[src/rtl/mm_grader.sv]
// Zood/Znarly guess grader: grades a guess against the secret code with a fixed-latency
// sequential pair scan, and tracks rounds, win and game-over for the current game.
module mm_grader #(
  parameter int PEGS       = 4,
  parameter int SYM_W      = 3,
  parameter int MAX_ROUNDS = 8,
  localparam int CW = $clog2(PEGS + 1),
  localparam int RW = $clog2(MAX_ROUNDS + 1)
) (
  input  logic                  CLOCK_50,
  input  logic                  reset,
  input  logic                  new_game,
  input  logic [PEGS*SYM_W-1:0] master,
  input  logic [PEGS*SYM_W-1:0] guess,
  input  logic                  grade_req,
  output logic                  busy,
  output logic                  result_valid,
  output logic [CW-1:0]         znarly,
  output logic [CW-1:0]         zood,
  output logic [RW-1:0]         round_num,
  output logic                  game_won,
  output logic                  game_over
);

  localparam int IW = $clog2(PEGS);

  localparam logic [1:0] S_IDLE = 2'd0;
  localparam logic [1:0] S_LOAD = 2'd1;
  localparam logic [1:0] S_SCAN = 2'd2;
  localparam logic [1:0] S_DONE = 2'd3;

  logic [1:0]       state;
  logic [SYM_W-1:0] g_reg [PEGS];
  logic [SYM_W-1:0] m_reg [PEGS];
  logic [PEGS-1:0]  exact;
  logic [PEGS-1:0]  used;
  logic [PEGS-1:0]  done_peg;
  logic [IW-1:0]    idx_i;
  logic [IW-1:0]    idx_j;
  logic [CW-1:0]    acc;

  logic [PEGS-1:0]  exact_in;
  logic [CW-1:0]    exact_cnt;
  logic             scan_hit;
  logic             last_j;
  logic             last_pair;

  // NOTE: blocking assignments are correct here; each loop iteration builds on the previous
  // partial sum, and every output gets a default first so no latch is inferred.
  always_comb begin
    exact_in  = '0;
    exact_cnt = '0;
    for (int k = 0; k < PEGS; k++) begin
      exact_in[k] = (guess[k*SYM_W +: SYM_W] == master[k*SYM_W +: SYM_W]);
      exact_cnt   = exact_cnt + CW'(exact[k]);
    end
  end

  // A pair matches only if neither peg has already been claimed by an exact or zood match.
  assign scan_hit  = ~done_peg[idx_i] & ~used[idx_j] & (g_reg[idx_i] == m_reg[idx_j]);
  assign last_j    = (idx_j == IW'(PEGS - 1));
  assign last_pair = last_j && (idx_i == IW'(PEGS - 1));

  assign busy         = (state != S_IDLE);
  assign result_valid = (state == S_DONE);
  assign game_over    = game_won | (round_num == RW'(MAX_ROUNDS));

  // NOTE: sequential state uses non-blocking assignments only, so every register samples
  // the pre-edge value of every other register.
  always_ff @(posedge CLOCK_50 or posedge reset) begin
    if (reset) begin
      state     <= S_IDLE;
      exact     <= '0;
      used      <= '0;
      done_peg  <= '0;
      idx_i     <= '0;
      idx_j     <= '0;
      acc       <= '0;
      znarly    <= '0;
      zood      <= '0;
      round_num <= '0;
      game_won  <= '0;
      // NOTE: the code registers are small flop arrays, not RAM, so resetting them is cheap
      // and keeps every internal register at a known zero.
      for (int k = 0; k < PEGS; k++) begin
        g_reg[k] <= '0;
        m_reg[k] <= '0;
      end
    end else if (new_game) begin
      state     <= S_IDLE;
      znarly    <= '0;
      zood      <= '0;
      round_num <= '0;
      game_won  <= '0;
    end else begin
      case (state)
        S_IDLE: begin
          if (grade_req && !game_over) state <= S_LOAD;
        end
        S_LOAD: begin
          for (int k = 0; k < PEGS; k++) begin
            g_reg[k] <= guess[k*SYM_W +: SYM_W];
            m_reg[k] <= master[k*SYM_W +: SYM_W];
          end
          exact    <= exact_in;
          used     <= exact_in;
          done_peg <= exact_in;
          acc      <= '0;
          idx_i    <= '0;
          idx_j    <= '0;
          state    <= S_SCAN;
        end
        S_SCAN: begin
          if (scan_hit) begin
            used[idx_j]     <= 1'b1;
            done_peg[idx_i] <= 1'b1;
            acc             <= acc + 1'b1;
          end
          if (last_j) begin
            idx_j <= '0;
            idx_i <= idx_i + 1'b1;
          end else begin
            idx_j <= idx_j + 1'b1;
          end
          if (last_pair) state <= S_DONE;
        end
        S_DONE: begin
          znarly <= exact_cnt;
          zood   <= acc;
          if (round_num != RW'(MAX_ROUNDS)) round_num <= round_num + 1'b1;
          if (exact_cnt == CW'(PEGS)) game_won <= 1'b1;
          state <= S_IDLE;
        end
        default: state <= S_IDLE;
      endcase
    end
  end

endmodule

[config.mk]
export PLATFORM = asap7
export DESIGN_NAME = mm_grader
export DESIGN_NICKNAME = d
export VERILOG_FILES = /design/src/rtl/mm_grader.sv
export SDC_FILE = /design/constraint.sdc
export NUM_CORES = 1
export LEC_CHECK = 0
export BUFFER_PORTS_ARGS = -buffer_cell BUFx2_ASAP7_75t_R
export CAP_MARGIN = 20
export CORE_ASPECT_RATIO = 0.5
export CORE_MARGIN = 0.75
export CORE_UTILIZATION = 30
export CORNER = BC
export DETAILED_ROUTE_END_ITERATION = 6
export PLACE_DENSITY = 0.46
export SYNTH_ARGS = -nofsm -noshare
export SYNTH_HDL_FRONTEND = slang
export SYNTH_SLANG_ARGS = --single-unit
[constraint.sdc]
# times in ps, capacitances in fF
create_clock -name CLOCK_50 -period 250 [get_ports CLOCK_50]
set_input_delay 37.5 -clock CLOCK_50 [delete_from_list [all_inputs] [get_ports CLOCK_50]]
set_output_delay 37.5 -clock CLOCK_50 [all_outputs]
set_load 5 [all_outputs]
* Word level (Yosys, flattened, before mapping)
Cells that the tools add are included.
Cells by class: reduce and logical (&&, ||, !) cells 18, add/sub/neg operators 7, bitwise operators 10, muxes and demuxes 38, $lt $le $gt $ge 6, eq/ne operators 17
Operator list (number):
- 3-bit 2-to-1 mux | 9
- 4-bit 2-to-1 mux | 5
- 4-bit case mux with 2 select lines | 2
- 3-bit equality test | 5
- 3-bit binary-select mux with 2-bit select | 2
- 2-bit 2-to-1 mux | 5
- 2-bit AND reduction | 5
- 2-bit nonzero test | 5
- 2-bit equality test, second input constant | 4
- 4-bit bitwise OR | 2
- 2-bit case mux with 2 select lines | 2
- 2-bit case mux with 4 select lines | 1
- 1-bit 2-to-1 mux | 7
- 3-bit >= comparator, second input constant | 2
- 2-bit by 3-bit less-than comparator with 1-bit output, second input constant | 2
- 3-bit != test, second input constant | 2
- 2-bit inverter with 3-bit output | 2
- 3-bit case mux with 2 select lines | 1
- 3-bit AND reduction | 2
- 2-bit by 1-bit adder with 2-bit output, second input constant | 2
- 4-bit by 1-bit adder with 4-bit output, second input constant | 1
- 1-bit binary-select mux with 2-bit select | 2
- 1-bit demux with 2-bit select | 2
- 4-bit equality test, second input constant | 1
- other kinds (15) | 23
Storage, ports and cells: input bits 28, register bits after elaboration 56

* Logic depth before layout (Yosys ltp)
Gate-level depths: netlist (run 1).
depth in word-level cells 8, gate-level depth with buffers 7, mapped depth without buffers 7

* Least setup slack after synthesis (run 1)
No wires, ideal clock.
path type register to register, start point reg idx_i[1], end point reg acc[1], slack 31.7 ps, setup time 14.9 ps, clock period less this slack 218.3 ps, cell stages (with the launch flop) 8, buffers on the path 1, arrival 203.4 ps, cells stage by stage DFFASRHQNx1 INVx2 BUFx6f AOI211x1 AO221x1 AND5x2 AOI21x1 AO221x1
Between the ends: longest elaborated chain between the ends 8, elaborated cells on any way between the ends 12
RTL lines:
- start: declaration | line 38 | logic [IW-1:0] idx_i;
- start signal: assignment | line 121 | idx_i <= idx_i + 1'b1;
- 2-bit inverter with 3-bit output (implied by the code) | line 60 | assign scan_hit = ~done_peg[idx_i] & ~used[idx_j] & (g_reg[idx_i] == m_reg[idx_j]);
- 3-bit binary-select mux with 2-bit select | line 60
- 3-bit 2-to-1 mux (implied by the code) (2 in a row) | line 60
- 3-bit equality test | line 60
- 1-bit bitwise AND (*) | line 60
- 2-bit != test (no line) (*)
- 3-bit AND reduction (no line) (*)
- end signal: assignment | line 117 | acc <= acc + 1'b1;
- end: declaration | line 40 | logic [CW-1:0] acc;
Every way passes the cells marked *; elsewhere a longest branch is shown, timed or not. The select of a mux whose other input is x is not followed. A chain may end at the register's enable or synchronous reset.

* Worst setup path after layout (run 1)
start point reg idx_i[1], end point reg acc[2]
Same word-level chain as after synthesis.

==> results of run 1 <==
Yosys cell counts, types with 7 or more instances:
cell type / number
DFFASRHQNx1: 56
OA21x2: 32
NAND2x1: 29
INVx1: 23
AND2x2: 15
AND3x1: 14
XNOR2x2: 13
AO211x2: 12
AO21x1: 12
AOI21x1: 12
OA211x2: 12
BUFx2: 11
AOI211x1: 9
NOR2x1: 7
OR3x1: 7
worst max-delay path by stage:
stage                         endpoint  slack [ps]  cells after the start
after floorplan                 acc[1]          32                      7
after global placement          acc[1]          20                      7
after detailed placement        acc[1]          18                      7
after CTS                 result_valid           6                      4
after global routing            acc[1]           7                      7
final                           acc[2]          13                      7
metrics by stage:
step / util [%] / instance area [um^2] / worst slack (ps) / total power, uW
3_5_place_dp: 35.5 / 54.4 / 17.6 / 952
5_1_grt: 36.1 / 55.4 / 7.12 / 1180
6_report: 36.1 / 55.4 / 12.7 / 1130
3_3_place_gp: 35.5 / 54.4 / 19.9 / 948
4_1_cts: 36.1 / 55.4 / 5.76 / 1140
2_1_floorplan: - / 49.9 / 31.7 / 888
metal layers:
metal	vias to the layer above	part of all wire [%]	global-route usage, %
M7	-	0	0
M6	0	0	0
M5	0	2.1	1.38
M4	22	6.7	1.65
M3	153	46	11.4
M2	1798	45	14.7
M1	1196	-	-
cell families (layout without fill, tap and decap cells):
kind of cell    count (synthesis)  count (layout)  share of synthesized area [%]
compound gates                101             101                           27.7
simple gates                   87              87                           16.9
buf+inv                        44              90                           5.77
xor+xnor                       13              13                           4.39
other cells                     1              56                         0.0921
flops                          56              56                           44.7
fa+ha+maj                       1               1                          0.430
where the power goes:
part	total, uW	switching [uW]	internal (uW)	leakage [uW]
clock network	191	108	82.7	0.000701
logic	455	217	238	0.0205
registers	489	89.3	400	0.00642
layout by cell type, fill, tap and decap left out, types with 2 or more instances in the layout:
cell type and n:
DFFASRHQNx1 56, TIEHIx1 56, BUFx2 42, OA21x2 32, NAND2x1 29, INVx1 22, AND2x2 15, AND3x1 14
XNOR2x2 13, AO21x1 12, AOI21x1 12, OA211x2 12, AO211x2 12, BUFx3 12, AOI211x1 9, NOR2x1 7
INVx2 6, OR3x1 6, AND4x1 5, BUFx4 5, OR2x2 4, AO221x1 4, OR4x1 3, OAI21x1 3
AOI22x1 2, OA33x2 2, AND2x4 2
cell type report:
type	instances	area, um^2
multi-input combinational	202	23.5
clock buffer	7	0.816
sequential	56	21.2
tap	64	1.87
fill	774	98.1
tie	56	2.45
inverter	28	1.31
timing repair buffer	54	4.18
clock inverter	1	0.0729
repair_timing:
item,in CTS,in global routing
endpoints found under the setup margin,1,1
gates resized for setup,0,1
setup buffers,1,0
worst register-to-register path, delay by kind of cell (launching register included):
family	cells	stage delay [ps]
compound gates	4	106
buf+inv	1	23
flops	1	52
simple gates	2	45
==> out/metrics.cfg, run 1 <==
[run_status]
outcome = complete, no violations

[yosys]
synth_cell_types = 31
avgSynthCellArea_um2 = 0.157
synthFlopType = DFFASRHQNx1
syn_inst = 303
yosys_register_bits = 56
ys_warn_count = 1
synth_top_cell_area_share_pct = 44.7
seq_area_frac_synth_pct = 44.7
syn_area_um2 = 47.5
yosysTopAreaCell = DFFASRHQNx1
synthArstFlopShare_pct = 100
synth.top_cells.by_area = DFFASRHQNx1 45%, OA21x2 6.9%, AO211x2 5.9%

[placed_design]
portBuffers = 41
gp_congestion = 0.534
hpwl_um = 725
dp_cells = 459

[worst_setup_path]
required_ps = 282
crit_buf_inv = 1
slowest_stage = DFFASRHQNx1
critical_path.reg2reg.endpoint = acc[2]
reg2reg_depth = 7
path_cells = BUFx3 > AND2x2 > AO211x2 > AO221x1 > AND5x2 > AOI21x1 > AO221x1
worstSetupStartpointType = flop
crit_path_end_kind = flop
cp_max_fo = 10
cpMostUsedCell = AO221x1
critPathTopFamily = compound AO/OA/AOI/OAI gates
arrival_ps = 270
regToRegSetupSlack_ps = 13
crit_type = flop to flop
r2r_start = idx_i[1]
cp-startpoint = idx_i[1]
slowest_delay_ps = 52

[global_route]
grt_max_degree = 57
grt.total_usage_pct = 5.97
grt_remaining_overflow = 0
grt_pass1_vias = 3021
grt_pass1_wl_um = 1510

[power_and_ir_drop]
vdd_ir_drop_max_mv = 4.07
p_leak_uw = 0.0276
p_per_area_nw_per_um2 = 20500

[finish]
area_growth_pct = 16.7
stdcell_count = 468
diodes = 0
nets = 432
drive_gt1_share_pct = 40.3

[sta]
setup_viol_count_final = 0
final.setup.tns_ps = 0
max_slew_margin_pct = 56.3
worst_pin_slew_ps = 140
finalCriticalPeriod_ps = 237
hold-worst-slack_ps = 2.41
min_period_over_period_pct = 94.9
max_freq_mhz = 4210
final_hold_viol_count = 0
fin_skew_ps = 3.66
slew_viol_final = 0
rsz0062_at_grt = false

[drt]
first_pass_iters = 3
viasPerCell = 6.77
vias = 3169
wl_m4_um = 64
drt_iter0_drc = 92
ant_nets = 0
m3_length_um = 441
wl_m2_um = 433
drc = 0
routedWlPerCell_um = 2.05
wl_um = 959

[clock_network]
cts_tree = built
ctsHtreeMaxLevel = 2
holdBufCountCts = 0
cts_made_buffers = 5
cts_root_buf = BUFx4
clkSinkCount = 56
clockBufferDepth = 2
clkTransAtPathRegs_ps = 23
insertion_delay_ps = 45

[floorplan]
core_um2 = 153
die_x_um = 19.3
rows = 32
start_util_pct = 30.9
dieArea_um2 = 201
die_h_um = 10.4
io_pins = 42

[worst_hold_path]
hold-path-endpoint = game_won
hold_depth = 2
hold_path.class = primary input to flop
worstHoldStart = new_game

[job]
maxCapViolCount = 0

(Power assumes the default switching activity.)
==> run 2, diff against run 1 <==
--- a/config.mk
+++ b/config.mk
@@ -9,10 +9,10 @@
 export CAP_MARGIN = 20
 export CORE_ASPECT_RATIO = 0.5
 export CORE_MARGIN = 0.75
-export CORE_UTILIZATION = 30
+export CORE_UTILIZATION = 45
 export CORNER = BC
 export DETAILED_ROUTE_END_ITERATION = 6
-export PLACE_DENSITY = 0.46
+export PLACE_DENSITY = 0.63
 export SYNTH_ARGS = -nofsm -noshare
 export SYNTH_HDL_FRONTEND = slang
 export SYNTH_SLANG_ARGS = --single-unit
==> run 2 against run 1 <==
Register-to-register slack about the same. Sequential share of layout area increased by 0.50 points. First-iteration DRC count decreased by 32%. Count of clock-buffer cells in the layout increased by 1. Cell count decreased by 3.4%. Total power decreased by 1.2%. Flip-flop and latch count unchanged. Critical path depth unchanged. Die area decreased by 30%. Clock skew decreased by 0.065 ps. Core utilization increased by 18 points. Setup slack improved by 0.23 ps. Critical endpoint is now done_peg[1]. Largest cell class unchanged.
==> out/metrics.cfg, run 2 (same netlist as run 1, synthesis figures left out) <==
[worst_setup_path]
critPathTopFamily = compound AO/OA/AOI/OAI gates
path_cells = INVx2 > AO211x2 > AO221x1 > AND5x2 > AOI21x1 > BUFx3 > AOI211x1
crit_path_end_kind = flop
r2r_start = idx_i[1]
cp_max_fo = 13
crit_buf_inv = 2
arrival_ps = 268
cp-startpoint = idx_i[1]
slowest_delay_ps = 62
required_ps = 280
worstSetupStartpointType = flop
crit_type = flop to flop
slowest_stage = DFFASRHQNx1

[finish]
diodes = 0
multiInputGateArea_um2 = 23.5
area_growth_pct = 15.2
nFillCells = 537
layout_common_cells = 56 x DFFASRHQNx1, 56 x TIEHIx1, 43 x BUFx2
design_area_um2 = 54.7
nets = 428
regArea_um2 = 21.2
drive_gt1_share_pct = 39.5

[power_and_ir_drop]
p_leak_uw = 0.0271
vdd_ir_drop_max_mv = 5.24
p_total_uw = 1120
p_per_area_nw_per_um2 = 20500

[global_route]
grt_pass1_wl_um = 1420
m3_usage_pct = 15.0
grt.total_usage_pct = 7.81
grt.m2_usage_pct = 19.1
top_usage_layer = M2
grt_remaining_overflow = 0
grt_pass1_vias = 2939
grt_max_degree = 57
m4_usage_pct = 2.39

[sta]
max_slew_margin_pct = 45.4
hold-worst-slack_ps = 3.22
final.setup.tns_ps = 0
max_freq_mhz = 4220
final_hold_viol_count = 0
finalCriticalPeriod_ps = 237
timing.final.ws_setup_ps = 12.9
rsz0062_at_grt = false
slew_viol_final = 0
worst_pin_slew_ps = 175
setup_viol_count_final = 0
fin_skew_ps = 3.59
min_period_over_period_pct = 94.8

[drt]
routedWlPerCell_um = 1.94
wl_um = 878
first_pass_iters = 3
drc = 0
viasPerCell = 6.95
vias = 3142
drt_iter0_drc = 63
ant_nets = 0

[clock_network]
ctsHtreeMaxLevel = 2
insertion_delay_ps = 45
cts_root_buf = BUFx4
clkTransAtPathRegs_ps = 23
clkSinkCount = 56
clockBufferDepth = 2
cts_tree = built
cts_made_buffers = 5

[placed_design]
hpwl_um = 655
placed_area_um2 = 53.8
gp_congestion = 0.539
place_ws_ps = 17.2
portBuffers = 41

[floorplan]
dieArea_um2 = 140
core_um2 = 102
start_util_pct = 46.8
die_h_um = 8.77
io_pins = 42
rows = 26
die_x_um = 16.0

[worst_hold_path]
hold_path.class = primary input to flop
worstHoldStart = new_game

[job]
maxCapViolCount = 0

[run_status]
outcome = complete, no violations

==> run 2: cell count changes in the layout (fill, tap and decap cells not counted), sizes merged <==
cell / previous run / this run
BUF: 61 / 58
INV: 29 / 28
==> run 2: metal layers <==
layer | part of all wire [%] | wire length, um
M2 | 44 | 389
M6 | 0 | 0
M3 | 46 | 400
M4 | 8.1 | 71
M5 | 1.9 | 17
M7 | 0 | 0
==> run 2: area by class of cell <==
cell class              instances  share of cell area (%)
flip-flops and latches         56                    38.8
inverters                      28                    2.37
multi-input cells             202                    43.0
well taps                      52                    2.77
tie cells                      56                    4.48
repair buffers                 50                    7.11
clock buffers                   8                    1.52
==> run 2: worst paths after layout <==
kind	to	slack (ps)	cells after the start
worst min-delay path	game_won	3	2
worst max register to register	done_peg[1]	13	7
worst max-delay path	done_peg[1]	13	7
min in group asynchronous	znarly[1]	14	3
worst min register to register	used[0]	43	1
max in group asynchronous	g_reg[3]	181	3
==> run 2: through the flow <==
stage	instances	util (%)
2_1_floorplan	358	-
3_3_place_gp	443	53.0
3_5_place_dp	443	53.0
4_1_cts	451	53.8
5_1_grt	452	53.9
6_report	452	53.9
==> run 2: repair_timing <==
item                       4_1_cts  5_1_grt
setup buffers                    0        1
resized for setup                0        0
hold buffers                     0        0
setup endpoints to repair        0        1
==> run 2: where the power goes <==
part / switching (uW) / internal, uW
combinational: 215 / 237
sequential: 89.8 / 400
clock: 102 / 76.6
==> run 2: worst register-to-register path, stage by stage, from the launching register on <==
cell and delay [ps]:
DFFASRHQNx1 62, INVx2 33, AO211x2 26, AO221x1 24, AND5x2 32, AOI21x1 11, BUFx3 23, AOI211x1 13
==> run 3, diff against run 2 <==
--- a/config.mk
+++ b/config.mk
@@ -12,6 +12,7 @@
 export CORE_UTILIZATION = 45
 export CORNER = BC
 export DETAILED_ROUTE_END_ITERATION = 6
+export HOLD_SLACK_MARGIN = 12.0
 export PLACE_DENSITY = 0.63
 export SYNTH_ARGS = -nofsm -noshare
 export SYNTH_HDL_FRONTEND = slang
==> run 3 against run 2 <==
Clock skew shrank 0.66 ps. Register-to-register slack about the same. Total power rose by 0.77%. Cell area increased by 3.3%. Largest cell class unchanged.
==> out/metrics.cfg, run 3 (same netlist as run 1, synthesis figures left out) <==
[worst_hold_path]
hold_path.class = primary input to async pin

[drt]
drc = 0
vias = 3309
first_pass_iters = 3
ant_nets = 0
viasPerCell = 6.94
wl_um = 887
drt_iter0_drc = 58
routedWlPerCell_um = 1.86

[floorplan]
start_util_pct = 46.8
die_x_um = 16.0
die_h_um = 8.77
core_um2 = 102
io_pins = 42
dieArea_um2 = 140
rows = 26

[sta]
final_hold_viol_count = 0
setup_viol_count_final = 0
max_slew_margin_pct = 39.7
max_freq_mhz = 4220
worst_pin_slew_ps = 193
min_period_over_period_pct = 94.8
finalCriticalPeriod_ps = 237
rsz0062_at_grt = false
fin_skew_ps = 2.93
slew_viol_final = 0
final.setup.tns_ps = 0

[worst_setup_path]
slowest_stage = DFFASRHQNx1
crit_buf_inv = 2
slowest_delay_ps = 62
critPathTopFamily = compound AO/OA/AOI/OAI gates
arrival_ps = 268
cp_max_fo = 13
required_ps = 281
crit_path_end_kind = flop
crit_type = flop to flop
path_cells = INVx2 > AO211x2 > AO221x1 > AND5x2 > AOI21x1 > BUFx3 > AOI211x1
worstSetupStartpointType = flop

[clock_network]
clkSinkCount = 56
insertion_delay_ps = 44
cts_root_buf = BUFx4
clockBufferDepth = 2
cts_made_buffers = 5
cts_resized = 0
clkTransAtPathRegs_ps = 22
cts_tree = built
ctsHtreeMaxLevel = 2

[placed_design]
gp_congestion = 0.539
dp_cells = 443
portBuffers = 41
hpwl_um = 655

[global_route]
grt_pass1_vias = 3075
grt_pass1_wl_um = 1460
grt_max_degree = 57
grt.total_usage_pct = 7.97
grt_remaining_overflow = 0

[finish]
nets = 453
stdcell_count = 477
area_growth_pct = 19.0
layout_common_cells = 68 x BUFx2, 56 x DFFASRHQNx1, 56 x TIEHIx1
layout.cells.most_common = BUFx2
drive_gt1_share_pct = 43.1
diodes = 0

[job]
maxCapViolCount = 0

[power_and_ir_drop]
p_comb_share_pct = 40.8
intPower_uw = 720
pwr-share-clk_pct = 15.9
p_total_uw = 1130
p_sw_share_pct = 36.2
vdd_ir_drop_max_mv = 5.25
p_leak_uw = 0.0282
p_seq_share_pct = 43.3
p_per_area_nw_per_um2 = 20000
switching_power_uw = 409

[run_status]
outcome = complete, no violations

[run 3: changes by cell type in the layout (fill, tap and decap cells not counted)]
cell,change
BUFx2,+25
[run 3: tightest hold or removal path, stage by stage]
cell and delay [ps]:
BUFx2 11, INVx1 5, BUFx3 31
[run 3: path summary, 6_finish.rpt]
path	from	to	slack, ps	cells after the start
setup / recovery	idx_i[1]	done_peg[1]	13	7
hold / removal	reset	znarly[1]	12	3
setup reg to reg	idx_i[1]	done_peg[1]	13	7
hold reg to reg	used[0]	used[0]	43	1
max in group asynchronous	reset	g_reg[1]	176	3
min in group CLOCK_50	new_game	game_won	14	3
[run 3: what timing repair did]
item / CTS / global route
endpoints found under the hold margin: 26 / 0
hold buffers: 25 / 0
setup buffers: 0 / 1
setup endpoints to repair: 0 / 1
[run 3: metal layers]
metal / part of all wire, % / track usage, % / routed length, um
M6: 0 / 0 / 0
M4: 8.3 / 2.33 / 74
M2: 44 / 19.3 / 386
M3: 47 / 15.7 / 414
M7: 0 / 0 / 0
M5: 1.4 / 1.37 / 12
[run 3: area by class of cell]
type / instances / area [um^2]
Tie cell: 56 / 2.45
Clock buffer: 8 / 0.831
Sequential cell: 56 / 21.2
Fill cell: 542 / 45.1
Tap cell: 52 / 1.52
Inverter: 28 / 1.30
Timing Repair Buffer: 75 / 5.72
Multi-Input combinational cell: 202 / 23.5
[run 3: per-stage QoR]
step,setup WS (ps),hold slack (ps),area [um^2],util (%)
2_1_floorplan,31.7,31.5,49.9,-
3_3_place_gp,22.1,41.9,53.8,53.0
3_5_place_dp,17.2,42.7,53.8,53.0
4_1_cts,1.25,13.9,56.5,55.6
5_1_grt,2.69,13.2,56.5,55.7
6_report,13.1,11.8,56.5,55.7
[run 3: power groups by stage]
| stage | registers (uW) | clock network (uW) | logic (uW) |
|---|---|---|---|
| floorplan | 484 | 0 | 404 |
| global placement | 498 | 0 | 444 |
| detailed placement | 498 | 0 | 451 |
| CTS | 490 | 182 | 460 |
| global route | 495 | 191 | 484 |
| finish | 490 | 179 | 461 |
